==> config.mk <==
export PLATFORM = asap7
export DESIGN_NAME = red_tree_collector
export DESIGN_NICKNAME = d
export VERILOG_FILES = /design/src/rtl/red_tree_collector.sv
export SDC_FILE = /design/constraint.sdc
export NUM_CORES = 1
export LEC_CHECK = 0
export BUFFER_PORTS_ARGS = -buffer_cell BUFx3_ASAP7_75t_R
export CAP_MARGIN = 20
export CORE_MARGIN = 0.5
export CORE_UTILIZATION = 45
export CORNER = TC
export DETAILED_ROUTE_END_ITERATION = 8
export GPL_TIMING_DRIVEN = 0
export PLACE_DENSITY = 0.75
export RECOVER_POWER = 25
export SYNTH_ARGS = -nofsm -noshare
export SYNTH_HDL_FRONTEND = slang
export SYNTH_SLANG_ARGS = --single-unit
==> constraint.sdc <==
# times in ps, capacitances in fF
create_clock -name clk -period 990 [get_ports clk]
set_clock_uncertainty 20 [all_clocks]
set_input_delay 198 -clock clk [delete_from_list [all_inputs] [get_ports clk]]
set_output_delay 198 -clock clk [all_outputs]
set_load 1 [all_outputs]
==> src/rtl/red_tree_collector.sv <==
// red_tree_collector: drains one snapshot of FAN reduction-tree node sums
// onto a valid/ready stream, lowest valid node index first, root last.

// One tree node's storage: a captured sum and its pending flag.
module red_tree_collector_node #(
  parameter int S = 13
) (
  input  logic         clk,
  input  logic         rst_n,
  input  logic         load,
  input  logic [S-1:0] ld_sum,
  input  logic         ld_vld,
  input  logic         clr,
  output logic [S-1:0] sum,
  output logic         pend
);

  // Capture on snapshot accept; drop the pending flag once its beat is taken.
  always_ff @(posedge clk or negedge rst_n) begin
    if (!rst_n) begin
      sum  <= '0;
      pend <= 1'b0;
    end else if (load) begin
      sum  <= ld_sum;
      pend <= ld_vld;
    end else if (clr) begin
      pend <= 1'b0;
    end
  end

endmodule

module red_tree_collector #(
  parameter int N    = 32,
  parameter int W    = 8,
  parameter int S    = W + $clog2(N),
  parameter int I    = $clog2(N),
  parameter int FC_W = 16
) (
  input  logic                    clk,
  input  logic                    rst_n,
  input  logic                    in_valid,
  output logic                    in_ready,
  input  logic [N-2:0][S-1:0]     id_sums,
  input  logic [N-2:0]            id_valids,
  output logic                    out_valid,
  input  logic                    out_ready,
  output logic [S-1:0]            out_sum,
  output logic [I-1:0]            out_idx,
  output logic                    out_last,
  output logic [FC_W-1:0]         frame_count
);

  localparam int M = N - 1;

  typedef enum logic {IDLE, DRAIN} state_t;

  state_t              state;
  logic [M-1:0]        pend;
  logic [M-1:0][S-1:0] sum_q;
  logic [M-1:0]        pick;
  logic [M-1:0]        clr;
  logic                load;
  logic                single;
  logic                take;

  // Snapshot accepted only while idle; input data ignored otherwise.
  assign load = (state == IDLE) && in_valid;
  assign take = (state == DRAIN) && out_ready;

  // Isolate the lowest pending bit; that node is the current beat.
  assign pick   = pend & ~(pend - M'(1));
  assign single = (pend != '0) && ((pend & (pend - M'(1))) == '0);
  assign clr    = take ? pick : '0;

  genvar g;
  generate
    for (g = 0; g < M; g++) begin : g_node
      red_tree_collector_node #(.S(S)) u_node (
        .clk    (clk),
        .rst_n  (rst_n),
        .load   (load),
        .ld_sum (id_sums[g]),
        .ld_vld (id_valids[g]),
        .clr    (clr[g]),
        .sum    (sum_q[g]),
        .pend   (pend[g])
      );
    end
  endgenerate

  // Priority encode the lowest pending node index.
  always_comb begin
    out_idx = '0;
    for (int i = M - 1; i >= 0; i--) begin
      if (pend[i]) out_idx = I'(i);
    end
  end

  assign out_sum   = sum_q[out_idx];
  assign out_valid = (state == DRAIN);
  assign in_ready  = (state == IDLE);
  assign out_last  = (state == DRAIN) && single;

  // Frame sequencing and completed-frame counting.
  always_ff @(posedge clk or negedge rst_n) begin
    if (!rst_n) begin
      state       <= IDLE;
      frame_count <= '0;
    end else begin
      case (state)
        IDLE: if (in_valid) begin
          if (id_valids != '0) state <= DRAIN;
          else                 frame_count <= frame_count + 1'b1;
        end
        DRAIN: if (out_ready && single) begin
          state       <= IDLE;
          frame_count <= frame_count + 1'b1;
        end
        default: state <= IDLE;
      endcase
    end
  end

endmodule

==> results_dict.tcl, run 1 <==
set metrics [dict create \
    status "complete, but fails checks" \
    violations "max-capacitance violations, max-slew violations" \
    reg2reg_from "g_node[11].u_node.pend" \
    slew_violations 458 \
    crit_start "g_node[22].u_node.pend" \
    path_clk_slew_ps 18 \
    io_buffers 474 \
    synth_top_cell_area_share 0.4906 \
    fmax_mhz 1118 \
    num_rows 102 \
    mostFrequentLayoutCells "AO21x1, BUFx3, DFFASRHQNx1, TIEHIx1, NOR2x1" \
    worst-path-stages 13 \
    yosysSeqAreaShare 0.4906 \
    worst-path-buf-inv 4 \
    tns_ps 0 \
    syn_area_per_cell_um2 0.1450 \
    path_cells "AND4x1, OA31x2, OA21x2, OA211x2, OR2x2, INVx1, BUFx2, BUFx2, NOR2x1, AOI211x1, AOI221x1, AOI21x1, BUFx3" \
    ant_nets 0 \
    setup_viol 0 \
    critPathCaptureType "output port" \
    critPathTopFamily "compound AO/OA/AOI/OAI gates" \
    postSynthCellCount 2403 \
    diodes 0 \
    cts_tree "built" \
    cp_data_arrival_time_ps 676 \
    worstPathRequired_ps 772 \
    hold_viol_final 0 \
    m2_length_mm 3.652 \
    vias_per_cell 7.952 \
    synth_area_um2 348.5 \
    wl_m4_mm 2.079 \
    rsz0062_at_grt "false" \
    io_pins 475 \
    dp_hpwl_mm 9.239 \
    path_class "register to output port" \
    cts.repair.resized 0 \
    wl_mm 11.77 \
    fin_area_um2 428.0 \
    cp-start-kind "register" \
    place.gp.congestion 0.6414 \
    hold_path.class "register to register" \
    holdBufCountCts 0 \
    ff_latch_area_um2 171.0 \
    clk_path_buf_depth 3 \
    core_region_area_um2 764.4 \
    synth-main-ff-cell "DFFASRHQNx1" \
    leakagePower_nw 373.0 \
    cts_buffers 26 \
    multi_input_area_um2 158.5 \
    period_needed_ps 894.3 \
    max_stage_delay_ps 85 \
    power.total_mw 1.456 \
    drc 0 \
    synth-async-reset-ratio 1.000 \
    synth.largest_area_cell "DFFASRHQNx1" \
    firstDrtPassIters 4 \
    chipWidth_um 28.83 \
    crit_end "out_sum[9]" \
    grt_max_degree 133 \
    synth.area.top_cells "DFFASRHQNx1, AO21x1, NOR2x1" \
    route.m3.wl_mm 5.312 \
    nFillCells 4187 \
    drt_iter0_drc 838 \
    area_delta_synth_final_pct 22.81 \
    h-tree-depth 1 \
    grt_pass1_wl_mm 16.25 \
    dr_total_vias 28896 \
    rrSetupSlack_ps 404 \
    grt_pass1_vias 25104 \
    yosysWarnings 1 \
    cts_sinks 451 \
    yosys_register_bits 451 \
    fin_hold_ws_ps 39.63 \
    crit_slowest_cell "DFFASRHQNx1" \
    postCtsSetupRepairBufs 0 \
    relSlewSlack -1.027 \
    crit_path_frequent_cell "BUFx2" \
    r2r_cells 12 \
    postPlaceCellArea_um2 418.6 \
    irDropWorstVdd_uv 2138 \
    nNetsFinal 3796 \
    wl_per_cell_um 3.237 \
    r2r_end "frame_count[11]" \
    crit_fanout 10 \
    drive_gt1_frac 0.3253 \
    power_density_mw_per_mm2 3402 \
    ys_types 41 \
    grt_overflow_total 0 \
    initial_core_util 0.4559 \
    layout_commonest_cell "AO21x1" \
    ctsRootBufferMaster "BUFx8" \
    insertion_delay_ps 102 \
    dieArea_um2 831.1 \
    grt_usage 0.1659 \
    cap_violations 3 \
    final.period_utilization 0.9033 \
    worst_pin_slew_ps 648.6 \
    chipHeight_um 28.83 \
]
==> cells by family after synthesis <==
family / share of synthesized area
AO/OA/AOI/OAI: 0.2271
other: 0.0001255
buffers and inverters: 0.05435
AND/OR/NAND/NOR: 0.2191
flip-flops: 0.4906
adder cells (fa/ha/maj): 0.002259
XOR/XNOR: 0.006485
==> layer usage <==
| layer | GRT usage | share of wire |
|---|---|---|
| M2 | 0.3804 | 0.31 |
| M3 | 0.3140 | 0.45 |
| M5 | 0.05617 | 0.059 |
| M4 | 0.07282 | 0.18 |
| M7 | 0 | 0 |
| M6 | 0 | 0.0025 |
==> synth_stat cells (7+ instances only) <==
library cell / instances
XNOR2x2: 13
OR4x1: 15
OR2x2: 18
AO32x1: 10
OA21x2: 54
BUFx2: 188
OA211x2: 118
OR3x1: 88
AO21x1: 504
NAND2x1: 72
DFFASRHQNx1: 451
AND4x1: 20
INVx1: 93
OAI21x1: 38
AND3x1: 105
AOI211x1: 20
AOI21x1: 11
AND2x2: 146
AO211x2: 7
NOR2x1: 377
==> per-stage QoR <==
step           cells  worst slack, ps    util
2_1_floorplan   2853            310.9       -
3_3_place_gp    3583            166.7  0.5457
3_5_place_dp    3586            220.8  0.5476
4_1_cts         3634            109.5  0.5615
5_1_grt         3634            86.45  0.5599
6_report        3634            95.72  0.5599
==> power breakdown <==
part / switching, mW / internal (mW)
logic: 0.353 / 0.249
registers: 0.00182 / 0.442
clock network: 0.201 / 0.209
total: 0.555 / 0.900
==> sequential cells by signal (all words and copies together) (netlist names) <==
name,count
out_valid,1
g_node.u_node.sum,403
g_node.u_node.pend,31
frame_count,16
==> worst min-delay path by stage <==
| stage | slack (ps) | end | start | cells past startpoint |
|---|---|---|---|---|
| global route | 43 | frame_count[11] | frame_count[11] | 1 |
| floorplan | 37 | frame_count[11] | frame_count[11] | 1 |
| CTS | 40 | frame_count[11] | frame_count[11] | 1 |
| global placement | 39 | frame_count[11] | frame_count[11] | 1 |
| finish | 40 | frame_count[11] | frame_count[11] | 1 |
| detailed placement | 39 | frame_count[11] | frame_count[11] | 1 |
==> final cells by class <==
cell class,count,area share
buffer,198,0.03475
clock buffer,36,0.02252
clock inverter,12,0.002385
inverter,93,0.009505
multi-input combinational,1660,0.3705
sequential,451,0.3995
tap,256,0.01744
tie,451,0.04609
timing repair buffer,477,0.09737
==> worst reg2reg max path, stage by stage, from the launching register on <==
cell and delay (ps):
DFFASRHQNx1 82, AND4x2 58, AND5x2 54, BUFx3 34, AO32x1 30, AND5x1 42, AND4x2 41, AND2x4 26
OA211x2 29, BUFx6f 20, AND5x2 54, AND5x1 50, XNOR2x1 24
(Power assumes the default switching activity.)
==> inputs of run 2 (changes only) <==
--- a/config.mk
+++ b/config.mk
@@ -5,6 +5,7 @@
 export SDC_FILE = /design/constraint.sdc
 export NUM_CORES = 1
 export LEC_CHECK = 0
+export ABC_AREA = 1
 export BUFFER_PORTS_ARGS = -buffer_cell BUFx3_ASAP7_75t_R
 export CAP_MARGIN = 20
 export CORE_MARGIN = 0.5
@@ -12,7 +13,7 @@
 export CORNER = TC
 export DETAILED_ROUTE_END_ITERATION = 8
 export GPL_TIMING_DRIVEN = 0
-export PLACE_DENSITY = 0.75
+export PLACE_DENSITY = 0.74
 export RECOVER_POWER = 25
 export SYNTH_ARGS = -nofsm -noshare
 export SYNTH_HDL_FRONTEND = slang
==> run 2 against run 1 <==
Compared with the run above:
- the flow still finishes with violations (max-capacitance violations, max-slew violations)
- via count rose by 4.0%
- sequential cell count stayed put
- count of clock-buffer cells in the layout is 1 higher
- cell area is 5.9% higher
- worst setup slack worse by 4.5 ps
- area after synthesis increased by 7.0%
- highest routed layer unchanged
==> results_dict.tcl, run 2 <==
set metrics [dict create \
    max_stage_delay_ps 79 \
    h-tree-depth 1 \
    critPathCaptureType "output port" \
    top_regs "g_node.u_node.sum x403, g_node.u_node.pend x31, frame_count x16" \
    m4_usage 0.06021 \
    worst-path-stages 24 \
    chipHeight_um 29.78 \
    synth_most_common_cell "AO21x1" \
    mostFrequentLayoutCells "BUFx3, AO21x1, DFFASRHQNx1, TIEHIx1, NOR2x1" \
    cp_data_arrival_time_ps 681 \
    syn_area_per_cell_um2 0.1391 \
    regMostFlops "g_node.u_node.sum" \
    insertion_delay_ps 102 \
    final.period_utilization 0.9079 \
    r2r_cells 15 \
    setup_viol 0 \
    tns_ps 0 \
    reg2reg_from "g_node[4].u_node.pend" \
    cts_buffers 27 \
    top_usage_layer "M2" \
    synth_top_cell_area_share 0.4587 \
    cts.repair.resized 0 \
    crit_fanout 10 \
    synth.largest_area_cell "DFFASRHQNx1" \
    firstDrtPassIters 4 \
    chipWidth_um 29.78 \
    ctsRootBufferMaster "BUFx8" \
    ant_nets 0 \
    yosys_register_bits 451 \
    rrSetupSlack_ps 449 \
    synth-main-ff-cell "DFFASRHQNx1" \
    crit_end "out_sum[12]" \
    m3_usage 0.3128 \
    grt_max_degree 114 \
    yosysSeqAreaShare 0.4587 \
    area_delta_synth_final_pct 21.60 \
    path_clk_slew_ps 18 \
    synth_area_um2 372.7 \
    path_cells "INVx1, OAI21x1, AOI21x1, OAI21x1, AOI21x1, OAI21x1, AOI21x1, OAI21x1, AOI21x1, OAI21x1, AOI21x1, OAI21x1, AOI21x1, OAI21x1, AOI21x1, BUFx3, BUFx3, BUFx3, NOR2x1, AOI211x1, OAI21x1, AOI21x1, AOI21x1, BUFx3" \
    postCtsSetupRepairBufs 0 \
    worst-path-buf-inv 5 \
    slew_violations 334 \
    nNetsFinal 4075 \
    cp-start-kind "register" \
    io_buffers 474 \
    synthTopCellsByCount "AO21x1, DFFASRHQNx1, NOR2x1" \
    grt_usage 0.1583 \
    hold_path.class "register to register" \
    dr_total_vias 30040 \
    relSlewSlack -0.8279 \
    synth-async-reset-ratio 1.000 \
    ff_latch_area_um2 171.0 \
    wl_per_cell_um 3.043 \
    fmax_mhz 1113 \
    diodes 0 \
    cap_violations 3 \
    crit_start "g_node[28].u_node.pend" \
    r2r_end "frame_count[1]" \
    largest_register_ffs 403 \
    grt_pass1_vias 26432 \
    initial_core_util 0.4533 \
    rsz0062_at_grt "false" \
    holdBufCountCts 0 \
    status "complete, but fails checks" \
    drc 0 \
    dp_hpwl_mm 9.459 \
    yosysWarnings 1 \
    io_pins 475 \
    critPathTopFamily "compound AO/OA/AOI/OAI gates" \
    postSynthCellCount 2680 \
    vias_per_cell 7.659 \
    nFillCells 4528 \
    grtUsagem2 0.3672 \
    multi_input_area_um2 177.5 \
    crit_slowest_cell "DFFASRHQNx1" \
    num_rows 106 \
    grt_overflow_total 0 \
    worstPathRequired_ps 772 \
    violations "max-capacitance violations, max-slew violations" \
    hold_viol_final 0 \
    fin_hold_ws_ps 37.63 \
    crit_path_frequent_cell "AOI21x1" \
    clk_path_buf_depth 3 \
    synth.area.top_cells "DFFASRHQNx1, AO21x1, NOR2x1" \
    cts_tree "built" \
    cts_sinks 451 \
    worst_pin_slew_ps 584.9 \
    drive_gt1_frac 0.2503 \
    ys_types 37 \
    place.gp.congestion 0.6287 \
    dieArea_um2 886.8 \
    core_region_area_um2 822.2 \
    drt_iter0_drc 755 \
    wl_mm 11.94 \
    grt_pass1_wl_mm 16.77 \
    layout_commonest_cell "BUFx3" \
    period_needed_ps 898.8 \
    path_class "register to output port" \
]
run 2: cell types whose count changed after synthesis, sizes merged, moves of 30 or more:
cell / delta
AND3: +30
AND2: -41
OR3: -34
NAND2: +77
AOI21: +154
OA211: -106
OAI21: +137
INV: +95
run 2: logic make-up after synthesis:
logic type,share of synthesized area
buffers and inverters,0.06489
AND/OR/NAND/NOR,0.2131
flip-flops,0.4587
other,0.0001173
XOR/XNOR,0.005163
adder cells (fa/ha/maj),0.001056
AO/OA/AOI/OAI,0.2570
run 2: through the flow:
stage	worst slack, ps	cells	cell area [um2]	util
after detailed placement	214.6	3874	443.5	0.5395
after global placement	160.0	3870	441.6	0.5372
after CTS	99.51	3922	454.5	0.5528
after global routing	76.79	3922	453.2	0.5512
after floorplan	327.8	3130	392.4	-
final	91.18	3922	453.2	0.5512
run 2: routing by layer:
layer  share of wire  wire length, um  up-vias
M2              0.33             3904    16594
M4              0.16             1868      341
M1                 -                -    10396
M6           0.00017                2        0
M3              0.47             5645     2703
M5             0.043              513        6
M7                 0                0        -
run 2: final cells by class:
type,instances,area share
plain buffers,206,0.03513
inverters,188,0.01824
multi-input cells,1834,0.3917
flip-flops and latches,451,0.3772
tie cells,451,0.04352
well taps,266,0.01711
clock buffers,37,0.02210
clock inverters,11,0.002059
repair buffers,478,0.09290
run 2: how the worst min path moves through the flow:
stage / startpoint / to / depth (start not counted)
finish: frame_count[2] / frame_count[2] / 1
global route: frame_count[2] / frame_count[2] / 1
CTS: frame_count[2] / frame_count[2] / 1
detailed placement: frame_count[2] / frame_count[2] / 1
global placement: frame_count[2] / frame_count[2] / 1
floorplan: frame_count[2] / frame_count[2] / 1
Power of run 2 is not shown: default switching activity piles up to over one toggle a cycle in this logic, so the estimate is an artifact.
==> inputs of run 3 (changes only) <==
--- a/config.mk
+++ b/config.mk
@@ -14,7 +14,7 @@
 export DETAILED_ROUTE_END_ITERATION = 8
 export GPL_TIMING_DRIVEN = 0
 export PLACE_DENSITY = 0.74
-export RECOVER_POWER = 25
+export RECOVER_POWER = 50
 export SYNTH_ARGS = -nofsm -noshare
 export SYNTH_HDL_FRONTEND = slang
 export SYNTH_SLANG_ARGS = --single-unit
==> run 3 against run 2 <==
Compared with the run above:
- the run still ends with max-capacitance violations, max-slew violations unresolved
- sequential cell count stayed put
- hold slack barely moved
- worst setup slack worse by 1.9 ps
- final cell count stayed put
- via count is essentially flat
- critical path type unchanged
- largest cell class unchanged
- highest routed layer unchanged
==> results_dict.tcl, run 3 (synthesis results as in run 2) <==
set metrics [dict create \
    r2r_cells 15 \
    grt_overflow_total 0 \
    initial_core_util 0.4533 \
    clk_path_buf_depth 3 \
    cp_data_arrival_time_ps 683 \
    mostFrequentLayoutCells "BUFx3, AO21x1, DFFASRHQNx1, TIEHIx1, NOR2x1" \
    largest_register_ffs 403 \
    io_buffers 474 \
    period_needed_ps 900.7 \
    io_pins 475 \
    area_delta_synth_final_pct 21.49 \
    path_class "register to output port" \
    setup_viol 0 \
    layout_commonest_cell "BUFx3" \
    grt_usage 0.1583 \
    regMostFlops "g_node.u_node.sum" \
    cts_buffers 27 \
    vias_per_cell 7.664 \
    crit_fanout 10 \
    final.period_utilization 0.9098 \
    cp-start-kind "register" \
    holdBufCountCts 0 \
    cap_violations 4 \
    chipWidth_um 29.78 \
    cts.repair.resized 0 \
    violations "max-capacitance violations, max-slew violations" \
    diodes 0 \
    tns_ps 0 \
    drive_gt1_frac 0.2503 \
    postCtsSetupRepairBufs 0 \
    place.gp.congestion 0.6287 \
    ant_nets 0 \
    firstDrtPassIters 4 \
    drc 0 \
    crit_start "g_node[28].u_node.pend" \
    status "complete, but fails checks" \
    core_region_area_um2 822.2 \
    cts_tree "built" \
    grt_max_degree 114 \
    wl_per_cell_um 3.042 \
    nNetsFinal 4075 \
    cts_sinks 451 \
    grt_pass1_vias 26432 \
    crit_end "out_sum[12]" \
    relSlewSlack -0.8264 \
    critPathCaptureType "output port" \
    dieArea_um2 886.8 \
    postLayoutCoreUtil 0.5508 \
    drt_iter0_drc 784 \
    wl_mm 11.93 \
    path_clk_slew_ps 20 \
    fmax_mhz 1110 \
    dr_total_vias 30058 \
    ctsRootBufferMaster "BUFx8" \
    dp_hpwl_mm 9.459 \
    grt_pass1_wl_mm 16.77 \
    worst_pin_slew_ps 584.4 \
    insertion_delay_ps 102 \
    worstPathRequired_ps 772 \
    top_regs "g_node.u_node.sum x403, g_node.u_node.pend x31, frame_count x16" \
    chipHeight_um 29.78 \
    r2r_end "frame_count[1]" \
    h-tree-depth 1 \
    reg2reg_from "g_node[4].u_node.pend" \
    rsz0062_at_grt "false" \
    rrSetupSlack_ps 450 \
    num_rows 106 \
    hold_path.class "register to register" \
    hold_viol_final 0 \
    slew_violations 441 \
]
==> run 3: worst min path at each step <==
stage | slack, ps | startpoint | cells after the start | end
2_1_floorplan | 36 | frame_count[2] | 1 | frame_count[2]
3_3_place_gp | 38 | frame_count[2] | 1 | frame_count[2]
3_5_place_dp | 39 | frame_count[2] | 1 | frame_count[2]
4_1_cts | 38 | frame_count[2] | 1 | frame_count[2]
5_1_grt | 40 | frame_count[2] | 1 | frame_count[2]
6_report | 38 | frame_count[2] | 1 | frame_count[2]
==> run 3: cell type report <==
type	instances	area, um2
Multi-Input combinational cell	1834	177.5
Clock inverter	11	0.9331
Fill cell	4527	369.3
Clock buffer	37	10.02
Tie cell	451	19.73
Sequential cell	451	171.0
Tap cell	266	7.757
Timing Repair Buffer	478	41.73
Inverter	188	8.267
Buffer	206	15.92
==> run 3: critical path, cell delays in order, from the launching register on <==
cell and delay (ps):
DFFASRHQNx1 80, INVx1 25, OAI21x1 14, AOI21x1 18, OAI21x1 13, AOI21x1 16, OAI21x1 13, AOI21x1 16
OAI21x1 13, AOI21x1 16, OAI21x1 13, AOI21x1 16, OAI21x1 14, AOI21x1 16, OAI21x1 12, AOI21x1 19
BUFx3 31, BUFx3 32, BUFx3 43, NOR2x1 35, AOI211x1 24, OAI21x1 17, AOI21x1 25, AOI21x1 14
BUFx3 22
==> run 3: per-layer routing <==
layer | part of all wire | up-vias | routed length [um] | global-route usage
M6 | 0.00059 | 0 | 7 | 0
M3 | 0.47 | 2680 | 5647 | 0.3128
M1 | - | 10396 | - | -
M4 | 0.15 | 358 | 1833 | 0.06021
M7 | 0 | - | 0 | 0
M5 | 0.043 | 10 | 514 | 0.03983
M2 | 0.33 | 16614 | 3927 | 0.3672
==> run 3: per-stage QoR <==
step	instance area [um2]	hold slack, ps	instances	worst slack (ps)
2_1_floorplan	392.4	36.14	3130	327.8
3_3_place_gp	441.6	38.14	3870	160.0
3_5_place_dp	443.5	38.72	3874	214.6
4_1_cts	454.5	38.23	3922	99.51
5_1_grt	452.9	40.44	3922	76.79
6_report	452.9	37.63	3922	89.27
Power of run 3 is left out for the same reason.
